This design was run with a modified .lib file in place of the original IHP SG13G2 PDK's. Gate delays, capacitances and power were changed (see the excerpt below), so these are not the results of the original IHP SG13G2. The PDK's .lef, .gds and wire RC files are unchanged.

--- src/rtl/vbuf_pkg.sv ---
// Shared definitions for the vector buffer file, its read arbiter and the
// store unit.
//   arb_state_t : read-port arbiter state
//   tile_t      : one tile as VBUF_TILE_ELEMS elements of VBUF_DATA_WIDTH bits
//   idx_width() : width of an index into n requesters (at least 1 bit)
package vbuf_pkg;

    localparam int VBUF_DATA_WIDTH = 8;
    localparam int VBUF_TILE_WIDTH = 256;
    localparam int VBUF_TILE_ELEMS = VBUF_TILE_WIDTH / VBUF_DATA_WIDTH;
    localparam int VBUF_ID_WIDTH   = 5;

    typedef enum logic {
        ARB_IDLE = 1'b0,
        ARB_BUSY = 1'b1
    } arb_state_t;

    typedef logic [VBUF_TILE_ELEMS-1:0][VBUF_DATA_WIDTH-1:0] tile_t;

    function automatic int idx_width(input int n);
        return (n > 1) ? $clog2(n) : 1;
    endfunction

endpackage

--- src/rtl/vbuf_read_arbiter_rr_pick.sv ---
// Combinational round-robin picker.
//   elig        : eligible requesters
//   rr_ptr      : index with highest priority this round
//   pick_onehot : one-hot of the first eligible index at or after rr_ptr
//   pick_idx    : binary index of that pick
//   pick_valid  : at least one requester is eligible
module vbuf_read_arbiter_rr_pick
    import vbuf_pkg::*;
#(
    parameter int N  = 3,
    parameter int IW = idx_width(N)
) (
    input  logic [N-1:0]  elig,
    input  logic [IW-1:0] rr_ptr,
    output logic [N-1:0]  pick_onehot,
    output logic [IW-1:0] pick_idx,
    output logic          pick_valid
);

    int cand;

    always_comb begin
        pick_onehot = '0;
        pick_idx    = '0;
        pick_valid  = 1'b0;
        cand        = 0;
        // Scan rr_ptr, rr_ptr+1, ... wrapping; rr_ptr is always < N so a
        // single subtraction is enough for the wrap.
        for (int k = 0; k < N; k++) begin
            cand = int'(rr_ptr) + k;
            if (cand >= N) begin
                cand = cand - N;
            end
            if (!pick_valid && elig[cand]) begin
                pick_valid        = 1'b1;
                pick_onehot[cand] = 1'b1;
                pick_idx          = IW'(cand);
            end
        end
    end

endmodule

--- src/rtl/vbuf_read_arbiter.sv ---
// Round-robin arbiter sharing the vector buffer file read port among
// NUM_REQ tile readers (index 0 = store unit). One grant is held per tile
// read until buf_read_done; the returned tile is snapshotted per requester
// and a one-cycle req_done pulse is issued.
//   clk, rst_n    : clock, asynchronous active-low reset
//   req_en/req_id : level request and buffer id per requester
//   req_data      : registered tile snapshot per requester
//   req_done      : one-cycle pulse, req_data[i] freshly valid
//   buf_read_*    : read port to the vector buffer file
//   grant, busy   : current owner (one-hot) and busy flag
module vbuf_read_arbiter
    import vbuf_pkg::*;
#(
    parameter int NUM_REQ    = 3,
    parameter int DATA_WIDTH = VBUF_DATA_WIDTH,
    parameter int TILE_WIDTH = VBUF_TILE_WIDTH,
    parameter int TILE_ELEMS = TILE_WIDTH / DATA_WIDTH,
    parameter int ID_WIDTH   = VBUF_ID_WIDTH
) (
    input  logic                                            clk,
    input  logic                                            rst_n,
    input  logic [NUM_REQ-1:0]                              req_en,
    input  logic [NUM_REQ-1:0][ID_WIDTH-1:0]                req_id,
    output logic [NUM_REQ-1:0][TILE_ELEMS-1:0][DATA_WIDTH-1:0] req_data,
    output logic [NUM_REQ-1:0]                              req_done,
    output logic                                            buf_read_en,
    output logic [ID_WIDTH-1:0]                             buf_read_id,
    input  logic [TILE_ELEMS-1:0][DATA_WIDTH-1:0]           buf_read_data,
    input  logic                                            buf_read_done,
    output logic [NUM_REQ-1:0]                              grant,
    output logic                                            busy
);

    localparam int IW = idx_width(NUM_REQ);

    arb_state_t                state_q, state_d;
    logic [NUM_REQ-1:0]        grant_q, grant_d;
    logic [IW-1:0]             gidx_q, gidx_d;
    logic [IW-1:0]             rr_ptr_q, rr_ptr_d;
    logic                      rd_en_q, rd_en_d;
    logic [ID_WIDTH-1:0]       rd_id_q, rd_id_d;

    logic [NUM_REQ-1:0]        mask;
    logic [NUM_REQ-1:0]        elig;
    logic [NUM_REQ-1:0]        pick_onehot;
    logic [IW-1:0]             pick_idx;
    logic                      pick_valid;
    logic                      capture;

    assign elig    = req_en & ~mask;
    // Completion only counts while a read is actually outstanding.
    assign capture = (state_q == ARB_BUSY) && buf_read_done;

    vbuf_read_arbiter_rr_pick #(
        .N  (NUM_REQ),
        .IW (IW)
    ) u_rr_pick (
        .elig        (elig),
        .rr_ptr      (rr_ptr_q),
        .pick_onehot (pick_onehot),
        .pick_idx    (pick_idx),
        .pick_valid  (pick_valid)
    );

    always_comb begin
        state_d  = state_q;
        grant_d  = grant_q;
        gidx_d   = gidx_q;
        rr_ptr_d = rr_ptr_q;
        rd_en_d  = rd_en_q;
        rd_id_d  = rd_id_q;
        case (state_q)
            ARB_IDLE: begin
                if (pick_valid) begin
                    state_d = ARB_BUSY;
                    grant_d = pick_onehot;
                    gidx_d  = pick_idx;
                    rd_en_d = 1'b1;
                    rd_id_d = req_id[pick_idx];
                end
            end
            ARB_BUSY: begin
                // req_en of the owner is ignored here: an abandoned read
                // still runs to completion and delivers its done.
                if (buf_read_done) begin
                    state_d  = ARB_IDLE;
                    grant_d  = '0;
                    rd_en_d  = 1'b0;
                    rr_ptr_d = (gidx_q == IW'(NUM_REQ - 1)) ? '0 : gidx_q + 1'b1;
                end
            end
            default: begin
                state_d = ARB_IDLE;
            end
        endcase
    end

    always_ff @(posedge clk or negedge rst_n) begin
        if (!rst_n) begin
            state_q  <= ARB_IDLE;
            grant_q  <= '0;
            gidx_q   <= '0;
            rr_ptr_q <= '0;
            rd_en_q  <= 1'b0;
            rd_id_q  <= '0;
        end else begin
            state_q  <= state_d;
            grant_q  <= grant_d;
            gidx_q   <= gidx_d;
            rr_ptr_q <= rr_ptr_d;
            rd_en_q  <= rd_en_d;
            rd_id_q  <= rd_id_d;
        end
    end

    assign buf_read_en = rd_en_q;
    assign buf_read_id = rd_id_q;
    assign grant       = grant_q;
    assign busy        = (state_q == ARB_BUSY);

    // Per-requester snapshot, done pulse and mask counter.
    logic [TILE_ELEMS-1:0][DATA_WIDTH-1:0] data_q     [NUM_REQ];
    logic                                  done_q     [NUM_REQ];
    logic [1:0]                            mask_cnt_q [NUM_REQ];

    for (genvar gi = 0; gi < NUM_REQ; gi++) begin : g_req
        always_ff @(posedge clk or negedge rst_n) begin
            if (!rst_n) begin
                data_q[gi]     <= '0;
                done_q[gi]     <= 1'b0;
                mask_cnt_q[gi] <= 2'd0;
            end else begin
                done_q[gi] <= capture && grant_q[gi];
                if (capture && grant_q[gi]) begin
                    data_q[gi] <= buf_read_data;
                end
                // Mask covers the done cycle and the one after, so a
                // requester whose enable drops up to 2 cycles late is not
                // served the same tile twice.
                if (capture && grant_q[gi]) begin
                    mask_cnt_q[gi] <= 2'd2;
                end else if (mask_cnt_q[gi] != 2'd0) begin
                    mask_cnt_q[gi] <= mask_cnt_q[gi] - 2'd1;
                end
            end
        end

        assign mask[gi]     = (mask_cnt_q[gi] != 2'd0);
        assign req_data[gi] = data_q[gi];
        assign req_done[gi] = done_q[gi];
    end

endmodule

--- config.mk ---
export PLATFORM = ihp-sg13g2
export DESIGN_NAME = vbuf_read_arbiter
export DESIGN_NICKNAME = d
export VERILOG_FILES = /design/src/rtl/vbuf_pkg.sv /design/src/rtl/vbuf_read_arbiter_rr_pick.sv /design/src/rtl/vbuf_read_arbiter.sv
export SDC_FILE = /design/constraint.sdc
export NUM_CORES = 2
export LEC_CHECK = 0
export BUFFER_PORTS_ARGS = -buffer_cell sg13g2_buf_2
export CORE_MARGIN = 24
export CORE_UTILIZATION = 45
export CTS_BUF_LIST = sg13g2_buf_8
export DETAILED_ROUTE_END_ITERATION = 6
export GPL_TIMING_DRIVEN = 0
export LIB_FILES = /design/modified/sg13g2_stdcell_typ_1p20V_25C.lib
export PLACE_DENSITY_LB_ADDON = 0.08
export SYNTH_ARGS = -nofsm -noshare
export SYNTH_HDL_FRONTEND = slang
export SYNTH_SLANG_ARGS = --single-unit
--- constraint.sdc ---
create_clock -name clk -period 2.1 [get_ports clk]
set_input_delay 0.42 -clock clk [delete_from_list [all_inputs] [get_ports clk]]
set_output_delay 0.42 -clock clk [all_outputs]
set_load 0.05 [all_outputs]
--- ihp-sg13g2_excerpts/config.mk ---
# Some lines of ihp-sg13g2/config.mk
# A value set with ?= is a default, which the design's own settings replace.
export DONT_USE_CELLS += \
sg13g2_lgcp_1 \
sg13g2_sighold \
sg13g2_slgcp_1 \
sg13g2_dfrbp_2
export MIN_ROUTING_LAYER    ?= Metal2
export MAX_ROUTING_LAYER    ?= Metal5
--- ihp-sg13g2_excerpts/tech.lef ---
# Some lines of ihp-sg13g2/lef/sg13g2_tech.lef
LAYER Metal2
  TYPE ROUTING ;
  DIRECTION VERTICAL ;
  PITCH 0.48 ;
  WIDTH 0.20 ;
END Metal2
LAYER Metal3
  TYPE ROUTING ;
  DIRECTION HORIZONTAL ;
  PITCH 0.42 ;
  WIDTH 0.20 ;
END Metal3
LAYER Metal4
  TYPE ROUTING ;
  DIRECTION VERTICAL ;
  PITCH 0.48 ;
  WIDTH 0.20 ;
END Metal4
LAYER Metal5
  TYPE ROUTING ;
  DIRECTION HORIZONTAL ;
  PITCH 0.42 ;
  WIDTH 0.20 ;
END Metal5
# Some lines of ihp-sg13g2/lef/sg13g2_stdcell.lef
SITE CoreSite
  CLASS CORE ;
  SIZE 0.48 BY 3.78 ;
END CoreSite
--- ihp-sg13g2_excerpts/setRC.tcl ---
# Some lines of ihp-sg13g2/setRC.tcl
# Resistance in kohm and capacitance in pF, per um of wire. Final timing uses extracted values instead.
set_layer_rc -layer Metal2 -resistance 2.53519E-03 -capacitance 1.69121E-04
set_layer_rc -layer Metal3 -resistance 1.54329E-03 -capacitance 1.82832E-04
set_layer_rc -layer Metal4 -resistance 6.31424E-04 -capacitance 1.66454E-04
set_layer_rc -layer Metal5 -resistance 6.84051E-04 -capacitance 8.57431E-05
set_wire_rc -signal -resistance 2.07259E-03 -capacitance 1.73072E-04
set_wire_rc -clock -resistance 2.48603E-03 -capacitance 1.44812E-04
--- ihp-sg13g2_excerpts/modified/cells.lib ---
/* modified .lib (not the original values) */
/* An excerpt, not the whole library; the values are the modified ones that the flow read. It holds,
   for a selection of cell families, the type with the most instances after synthesis. It also
   covers part of the worst setup path after layout. Some of that path's arcs have their delay
   table, with only the index points near the path's slews and loads. Of an arc's conditions, only
   those that set its delay on the path are kept. Further tables are examples, with their first few
   index points only. Other cells, attributes and tables are omitted. */
/* /design/modified/sg13g2_stdcell_typ_1p20V_25C.lib (modified) */
library (sg13g2_stdcell_typ_1p20V_25C) {
  delay_model : table_lookup;
  capacitive_load_unit (1,pf);
  leakage_power_unit : "1pW";
  time_unit : "1ns";
  voltage_unit : "1V";
  nom_voltage : 1.2;
  power_lut_template (POWER_7x7ds1) {
    variable_1 : input_transition_time;
    variable_2 : total_output_net_capacitance;
  }
  lu_table_template (TIMING_DELAY_7x7ds1) {
    variable_1 : input_net_transition;
    variable_2 : total_output_net_capacitance;
  }
  power_lut_template (passive_POWER_7x1ds1) {
    variable_1 : input_transition_time;
  }
  cell (sg13g2_a21o_1) {
    area : 12.7008;
    cell_leakage_power : 234.278;
    pin (X) {
      direction : "output";
      function : "((A1*A2)+B1)";
      timing () {
        related_pin : "A1";
        timing_sense : positive_unate;
        timing_type : combinational;
        cell_rise (TIMING_DELAY_7x7ds1) {
          index_1 ("0.0186, 0.0966, 0.174");
          index_2 ("0.001, 0.0234");
          values ( \
            "0.148614, 0.278686", \
            "0.214623, 0.344925", \
            "0.261403, 0.393771" \
          );
        }
      }
    }
    pin (A1) {
      direction : "input";
      capacitance : 0.00241865;
      rise_capacitance : 0.00241188;
      fall_capacitance : 0.00242542;
    }
    pin (A2) {
      direction : "input";
      capacitance : 0.00249853;
      rise_capacitance : 0.00253774;
      fall_capacitance : 0.00245932;
    }
    pin (B1) {
      direction : "input";
      capacitance : 0.00234215;
      rise_capacitance : 0.0023994;
      fall_capacitance : 0.00228491;
    }
  }
  cell (sg13g2_and2_1) {
    area : 9.072;
    cell_leakage_power : 107.336;
    pin (X) {
      direction : "output";
      function : "(A*B)";
      timing () {
        related_pin : "A";
        timing_sense : positive_unate;
        timing_type : combinational;
        cell_fall (TIMING_DELAY_7x7ds1) {
          index_1 ("0.0186, 0.0966, 0.174");
          index_2 ("0.001, 0.0234");
          values ( \
            "0.0608909, 0.121282", \
            "0.0971325, 0.159029", \
            "0.119721, 0.183348" \
          );
        }
      }
    }
    pin (A) {
      direction : "input";
      capacitance : 0.00200862;
      rise_capacitance : 0.00201005;
      fall_capacitance : 0.00200718;
    }
    pin (B) {
      direction : "input";
      capacitance : 0.00200353;
      rise_capacitance : 0.00204571;
      fall_capacitance : 0.00196136;
    }
  }
  cell (sg13g2_buf_2) {
    area : 9.072;
    cell_leakage_power : 257.794;
    pin (X) {
      direction : "output";
      function : "A";
      internal_power () {
        related_pin : "A";
        rise_power (POWER_7x7ds1) {
          index_1 ("0.0186, 0.0966, 0.174");
          index_2 ("0.001, 0.0468");
          values ( \
            "0.0110734, 0.0121972", \
            "0.0107716, 0.0116102", \
            "0.0108577, 0.0113137" \
          );
        }
      }
    }
    pin (A) {
      direction : "input";
      capacitance : 0.00261926;
      rise_capacitance : 0.002663;
      fall_capacitance : 0.00257552;
    }
  }
  cell (sg13g2_buf_4) {
    area : 14.5152;
    pin (X) {
      direction : "output";
      function : "A";
      timing () {
        related_pin : "A";
        timing_sense : positive_unate;
        timing_type : combinational;
        cell_rise (TIMING_DELAY_7x7ds1) {
          index_1 ("0.0186, 0.0966, 0.174");
          index_2 ("0.001, 0.0936, 0.156");
          values ( \
            "0.0864525, 0.178696, 0.232403", \
            "0.137326, 0.231012, 0.284439", \
            "0.173324, 0.270027, 0.323249" \
          );
        }
      }
    }
    pin (A) {
      direction : "input";
      capacitance : 0.00370215;
      rise_capacitance : 0.0038592;
      fall_capacitance : 0.00354511;
    }
  }
  cell (sg13g2_dfrbpq_1) {
    area : 48.9888;
    cell_leakage_power : 387.992;
    pin (Q) {
      direction : "output";
      function : "IQ";
      timing () {
        related_pin : "CLK";
        timing_sense : non_unate;
        timing_type : rising_edge;
        cell_fall (TIMING_DELAY_7x7ds1) {
          index_1 ("0.0186, 0.0966, 0.174");
          index_2 ("0.001, 0.0234");
          values ( \
            "0.203656, 0.276036", \
            "0.2533, 0.325846", \
            "0.286674, 0.359181" \
          );
        }
      }
    }
    pin (CLK) {
      direction : "input";
      capacitance : 0.00193878;
      rise_capacitance : 0.00207854;
      fall_capacitance : 0.00177571;
      internal_power () {
        rise_power (passive_POWER_7x1ds1) {
          index_1 ("0.0186, 0.0966");
          values ( \
            "0.00850604, 0.00820859" \
          );
        }
      }
    }
    pin (D) {
      direction : "input";
      capacitance : 0.000993734;
      rise_capacitance : 0.000986671;
      fall_capacitance : 0.0010008;
    }
    pin (RESET_B) {
      direction : "input";
      capacitance : 0.00356066;
      rise_capacitance : 0.00356761;
      fall_capacitance : 0.00355487;
    }
    ff (IQ,IQN) {
      clear : "RESET_B'";
      clocked_on : "CLK";
      next_state : "D";
    }
  }
  cell (sg13g2_inv_1) {
    area : 5.4432;
    cell_leakage_power : 100.805;
    pin (Y) {
      direction : "output";
      function : "!(A)";
      timing () {
        related_pin : "A";
        timing_sense : negative_unate;
        timing_type : combinational;
        cell_rise (TIMING_DELAY_7x7ds1) {
          index_1 ("0.0186, 0.0966, 0.174");
          index_2 ("0.001, 0.0234, 0.039");
          values ( \
            "0.0252946, 0.104423, 0.157609", \
            "0.0489951, 0.156676, 0.211981", \
            "0.0608349, 0.198067, 0.259822" \
          );
        }
      }
    }
    pin (A) {
      direction : "input";
      capacitance : 0.00226529;
      rise_capacitance : 0.00230617;
      fall_capacitance : 0.00222441;
    }
  }
  cell (sg13g2_mux2_1) {
    area : 18.144;
    cell_leakage_power : 330.094;
    pin (X) {
      direction : "output";
      function : "(!S*A0)+(S*A1)";
      timing () {
        related_pin : "S";
        timing_sense : negative_unate;
        timing_type : combinational;
        when : "(A0 * !A1)";
        cell_fall (TIMING_DELAY_7x7ds1) {
          index_1 ("0.3294, 0.6408");
          index_2 ("0.001, 0.0234");
          values ( \
            "0.279728, 0.362204", \
            "0.335521, 0.418027" \
          );
        }
      }
      internal_power () {
        related_pin : "S";
        rise_power (POWER_7x7ds1) {
          index_1 ("0.0186, 0.0966, 0.174");
          index_2 ("0.001, 0.0234, 0.039");
          values ( \
            "0.00798756, 0.00832249, 0.00834669", \
            "0.00790718, 0.00822512, 0.00827651", \
            "0.00787972, 0.00813536, 0.00818957" \
          );
        }
      }
    }
    pin (A0) {
      direction : "input";
      capacitance : 0.00272494;
      rise_capacitance : 0.00276655;
      fall_capacitance : 0.00268332;
    }
    pin (A1) {
      direction : "input";
      capacitance : 0.00282692;
      rise_capacitance : 0.00286836;
      fall_capacitance : 0.00278547;
    }
    pin (S) {
      direction : "input";
      capacitance : 0.0049493;
      rise_capacitance : 0.00499466;
      fall_capacitance : 0.00490395;
    }
  }
  cell (sg13g2_nand2_1) {
    area : 7.2576;
    cell_leakage_power : 71.4961;
    pin (Y) {
      direction : "output";
      function : "!(A*B)";
      timing () {
        related_pin : "B";
        timing_sense : negative_unate;
        timing_type : combinational;
        cell_rise (TIMING_DELAY_7x7ds1) {
          index_1 ("0.0186, 0.0966");
          index_2 ("0.001, 0.0234");
          values ( \
            "0.0270087, 0.0920417", \
            "0.0532813, 0.136142" \
          );
        }
      }
    }
    pin (A) {
      direction : "input";
      capacitance : 0.00213559;
      rise_capacitance : 0.00216645;
      fall_capacitance : 0.00210472;
    }
    pin (B) {
      direction : "input";
      capacitance : 0.00220381;
      rise_capacitance : 0.00229106;
      fall_capacitance : 0.00211655;
    }
  }
  cell (sg13g2_nor3_1) {
    area : 9.072;
    cell_leakage_power : 149.282;
    pin (Y) {
      direction : "output";
      function : "!(A+B+C)";
      timing () {
        related_pin : "A";
        timing_sense : negative_unate;
        timing_type : combinational;
        cell_rise (TIMING_DELAY_7x7ds1) {
          index_1 ("0.0186, 0.0966");
          index_2 ("0.001, 0.0234, 0.039");
          values ( \
            "0.12513, 0.449231, 0.671791", \
            "0.166814, 0.493864, 0.717122" \
          );
        }
      }
    }
    pin (A) {
      direction : "input";
      capacitance : 0.00310131;
      rise_capacitance : 0.00305923;
      fall_capacitance : 0.00314337;
    }
    pin (B) {
      direction : "input";
      capacitance : 0.00311293;
      rise_capacitance : 0.00310303;
      fall_capacitance : 0.00312284;
    }
    pin (C) {
      direction : "input";
      capacitance : 0.00298572;
      rise_capacitance : 0.00306547;
      fall_capacitance : 0.00290598;
    }
  }
  cell (sg13g2_o21ai_1) {
    area : 9.072;
    cell_leakage_power : 191.226;
    pin (Y) {
      direction : "output";
      function : "!((A1+A2)*B1)";
      timing () {
        related_pin : "A1";
        timing_sense : negative_unate;
        timing_type : combinational;
        cell_rise (TIMING_DELAY_7x7ds1) {
          index_1 ("0.0186, 0.0966");
          index_2 ("0.001, 0.0234");
          values ( \
            "0.12232, 0.409237", \
            "0.174487, 0.468539" \
          );
        }
      }
    }
    pin (A1) {
      direction : "input";
      capacitance : 0.00252866;
      rise_capacitance : 0.00259813;
      fall_capacitance : 0.00245919;
    }
    pin (A2) {
      direction : "input";
      capacitance : 0.00250545;
      rise_capacitance : 0.00264566;
      fall_capacitance : 0.00236525;
    }
    pin (B1) {
      direction : "input";
      capacitance : 0.00240722;
      rise_capacitance : 0.00247472;
      fall_capacitance : 0.00233973;
    }
  }
  cell (sg13g2_xnor2_1) {
    area : 14.5152;
    cell_leakage_power : 241.511;
    pin (Y) {
      direction : "output";
      function : "!(A^B)";
      timing () {
        related_pin : "A";
        timing_sense : non_unate;
        timing_type : combinational;
        cell_rise (TIMING_DELAY_7x7ds1) {
          index_1 ("0.0186, 0.0966");
          index_2 ("0.001, 0.0234, 0.039");
          values ( \
            "0.0652753, 0.223698, 0.331616", \
            "0.0983254, 0.2623, 0.370655" \
          );
        }
      }
    }
    pin (A) {
      direction : "input";
      capacitance : 0.00590288;
      rise_capacitance : 0.00593773;
      fall_capacitance : 0.00586803;
    }
    pin (B) {
      direction : "input";
      capacitance : 0.00534273;
      rise_capacitance : 0.00536509;
      fall_capacitance : 0.00532036;
    }
  }
}
Results with the modified .lib:
# The excerpt's cells in the synthesized netlist

Instances and area:

| library cell                  | count | area of all instances (µm²) |
|---|---|---|
| dfrbpq_1                      | 791   | 38,750.1 |
| mux2_1                        | 768   | 13,934.6 |
| buf_2                         | 48    | 435.5 |
| buf_4                         | 41    | 595.1 |
| inv_1                         | 13    | 70.8 |
| o21ai_1                       | 12    | 108.9 |
| nand2_1                       | 11    | 79.8 |
| nor3_1                        | 10    | 90.7 |
| a21o_1                        | 9     | 114.3 |
| and2_1                        | 2     | 18.1 |
| xnor2_1                       | 1     | 14.5 |
| types not in the excerpt (15) | 64    | 736.4 |
| all cells                     | 1,770 | 54,948.9 |

# Slew, load and delay along the final worst setup path

Loads are pin plus wire capacitance. Wire resistance can move a delay away from a plain table lookup.

Path type: register -> register
Clock arrival at the launching flip-flop: 0.4915 ns

Arc by arc:

| library cell | timing arc | edge in and out | wire delay to the input (ns) | input transition (ns) | load capacitance (pF) | cell delay (ns) |
|---|---|---|---|---|---|---|
| dfrbpq_1     | CLK->Q     | rise->fall      | 0.0000                       | 0.0390                | 0.0063                | 0.2338 |
| buf_2        | A->X       | fall->fall      | 0.0000                       | 0.0379                | 0.0269                | 0.1277 |
| and2_1       | A->X       | fall->fall      | 0.0003                       | 0.0649                | 0.0046                | 0.0923 |
| buf_1        | A->X       | fall->fall      | 0.0000                       | 0.0279                | 0.0187                | 0.1223 |
| nand2_1      | B->Y       | fall->rise      | 0.0002                       | 0.0806                | 0.0030                | 0.0550 |
| buf_1        | A->X       | rise->rise      | 0.0000                       | 0.0387                | 0.0081                | 0.0964 |
| buf_4        | A->X       | rise->rise      | 0.0001                       | 0.0513                | 0.0988                | 0.2041 |
| buf_8        | A->X       | rise->rise      | 0.0010                       | 0.1338                | 0.0990                | 0.1745 |
| buf_4        | A->X       | rise->rise      | 0.0035                       | 0.0785                | 0.0200                | 0.1446 |
| buf_1        | A->X       | rise->rise      | 0.0000                       | 0.0466                | 0.0688                | 0.3093 |
| mux2_1       | S->X       | rise->fall      | 0.0012                       | 0.3460                | 0.0050                | 0.2973 |

Data arrival time: 2.3552 ns
Required time: 2.4318 ns
Path slack: 0.0766 ns

Results with the modified .lib:
==> reports/results.ini <==
[clock_network]
cts_buffer_depth = 3
cts_hold_buffers = 0
cts_tree = built
cts_made_buffers = 116
clk_latency_ps = 490
clock-root-buffer = buf_8
clock-sinks = 791
path_clk_slew_ps = 40
h-tree-depth = 4

[cells_and_area]
final_util = 0.577
drive_gt1_frac = 0.417
syn_to_final_growth_pct = 26.2
fill_cells = 5919
fin_cells = 3181
diodes = 0
layout.nets = 3446

[drt]
routed_wl_mm = 166
top_layer = Metal5
vias_per_cell = 6.34
vias = 20200
dr_wl_metal4_mm = 3.00
wl_metal2_mm = 85.7
drc = 0
wl_per_cell_um = 52.2
metal3_length_mm = 77.2
ant_nets = 0
drt_iter0_drc = 1282
first_pass_iters = 5

[logic_synthesis]
synth_warnings = 1
syn_inst = 1770
synth-compound-area-share = 0.00716
synth-xor-area-share = 0.000264
synthDistinctLibCells = 26
syn_avg_cell_area_um2 = 31.0
synth_seq_cells = 791
synthSimpleGateAreaFrac = 0.00905
synth.top_cell.area_share = 0.705
syn_nets = 2047
muxShareOfSynthArea = 0.254
synth_area_um2 = 54900
synthTopCellsByArea = dfrbpq_1, mux2_1, buf_4
yosysSeqAreaShare = 0.705
synth_comb_area_leader = multiplexers
synth_top_area_cell = dfrbpq_1

[critical_path]
worstRegToRegCells = 10
end_kind = register
cp_data_required_time_ps = 2430
r2r_slack_ps = 80
critPathKind = register to register
crit_path_start_kind = register
r2r_start = busy$_DFF_PN0_
r2r-end = req_data[493]$_DFFE_PN0P_
cp_max_fo = 8
crit_arrival_ps = 2360

[grt]
grt_pass1_wl_mm = 221
grt_pass1_vias = 22000
grt_max_degree = 17
grtUsageTotal = 0.131
grt_overflow_total = 0
grt_antenna_before_repair = 0

[pwr]
p_sw_mw = 23.7
pwr-share-clk = 0.139
power.density_nw_per_um2 = 870
p_leak_nw = 3350
p_total_mw = 60.3
seqPwrFrac = 0.430
internal_power_mw = 36.7
comb_power_share = 0.432
peakVddDrop_mv = 13.4
swShare = 0.392

[min_path]
hold_path.class = primary input to register
min_to = req_data[643]$_DFFE_PN0P_
holdPathStages = 2
min_from = buf_read_data[131]

[die]
fp.dieH_um = 397
fp-row-count = 91
die-area_um2 = 158000
io_pins = 1058
die_w_um = 397
taps = 0
start_util = 0.457
coreArea_um2 = 120000

[job]
cap_violations = 0

[place]
portBuffers = 1057
gp_congestion = 0.650
dp.cells = 3053
dpl.hpwl_mm = 140

[timing]
skew_ps = 12.1
finalCritPeriodShare = 0.964
period_needed_ps = 2020
tightest_slew_ps = 406
relSlewSlack = 0.838
rsz0062_at_grt = no
drv_slew = 0
fmax_mhz = 494
setup-violations-final = 0
hold_violations = 0
drv_fanout = 1

[run_status]
violations = fanout limit
status = complete, but fails checks

[cell type report]
type                       count  area (um2)  share of cell area
buffer                       108        1300              0.0187
clock buffer                 129        3040              0.0439
clock inverter                 1        5.44           0.0000785
inverter                      13        70.8             0.00102
multi-input combinational    858       14800               0.214
sequential                   791       38800               0.559
timing repair buffer        1281       11300               0.163
[critical path, cell delays in order, from the launching register on]
cell	delay (ps)
dfrbpq_1	230
buf_2	130
and2_1	90
buf_1	120
nand2_1	60
buf_1	100
buf_4	200
buf_8	170
buf_4	140
buf_1	310
mux2_1	300
[metal layers]
layer | vias to the layer above | track usage
Metal5 | - | 0
Metal3 | 283 | 0.220
Metal2 | 10100 | 0.309
Metal4 | 4 | 0.00347
Metal1 | 9774 | -
[logic make-up after synthesis]
family,after synthesis
xor gates and xnor gates,1
buffers and inverters,121
and+or+nand+nor,54
DFF,791
muxes,768
AOI/OAI and AO/OA,35
[layout by cell type (no fill, tap or decap), drive strengths merged]
cell    netlist  routed
buf         108    1518
dfrbpq      791     791
mux2        768     768
inv          13      14
o21ai        12      12
nand2        11      11
nor3         11      11
nand2b       10      10
nand3        10      10
a21o          9       9
a22oi         6       6
a221oi        5       5
nand4         5       5
a21oi         3       3
and2          2       2
nor2          2       2
nor2b         1       1
xnor2         1       1
and3          1       1
nand3b        1       1
[through the flow]
step                      cell area [um2]  setup TNS (ps)  hold WS (ps)  worst slack (ps)
final                               69300               0           182              76.6
after global routing                69300               0          81.4              1.03
after CTS                           69300               0           108              13.4
after detailed placement            66200         -114100           381              -872
after global placement              64500        -5838090           374             -7800
after floorplan                     54900               0           365               446
[how the worst max path moves through the flow]
stage	start	endpoint	slack (ps)	depth (start not counted)
finish	busy$_DFF_PN0_	req_data[493]$_DFFE_PN0P_	80	10
global route	busy$_DFF_PN0_	req_data[484]$_DFFE_PN0P_	1	10
global placement	rst_n	req_data[103]$_DFFE_PN0P_	-7800	1
CTS	busy$_DFF_PN0_	req_data[293]$_DFFE_PN0P_	10	9
floorplan	busy$_DFF_PN0_	req_data[512]$_DFFE_PN0P_	450	9
detailed placement	rst_n	req_data[159]$_DFFE_PN0P_	-870	9
[timing repair]
| action | 4_1_cts | 5_1_grt |
|---|---|---|
| resized for setup | 17 | 31 |
| gates cloned | 0 | 0 |
| hold endpoints to repair | 0 | 0 |
| endpoints found under the setup margin | 112 | 237 |
| setup buffers | 0 | 0 |
[power groups by stage]
stage / clock [mW] / sequential [mW] / combinational (mW)
3_3_place_gp: 0 / 26.4 / 25.8
6_report: 8.37 / 25.9 / 26.0
2_1_floorplan: 0 / 37.3 / 4.32
4_1_cts: 8.38 / 25.9 / 26.1
5_1_grt: 8.88 / 26.4 / 26.9
3_5_place_dp: 0 / 26.0 / 26.1
[registers in the layout, indices dropped and copies added (netlist names), 2 cells and up]
signal,cells
buf_read_id,5
rr_ptr_q,2
mask_cnt_q,6
req_done,3
gidx_q,2
grant,3
req_data,768
[cells in the mapped netlist]
cell and n:
dfrbpq_1 791, mux2_1 768, buf_2 48, buf_4 41, buf_1 13, inv_1 13, o21ai_1 12, nand2_1 11
nand2b_1 10, nand3_1 10, nor3_1 10, a21o_1 9, a22oi_1 6, a221oi_1 5, buf_8 5, nand4_1 5
a21oi_1 2, and2_1 2, nor2_2 2, a21oi_2 1, and3_1 1, buf_16 1, nand3b_1 1, nor2b_1 1
nor3_2 1, xnor2_1 1
Note: power is estimated with default switching activity, not from simulation.
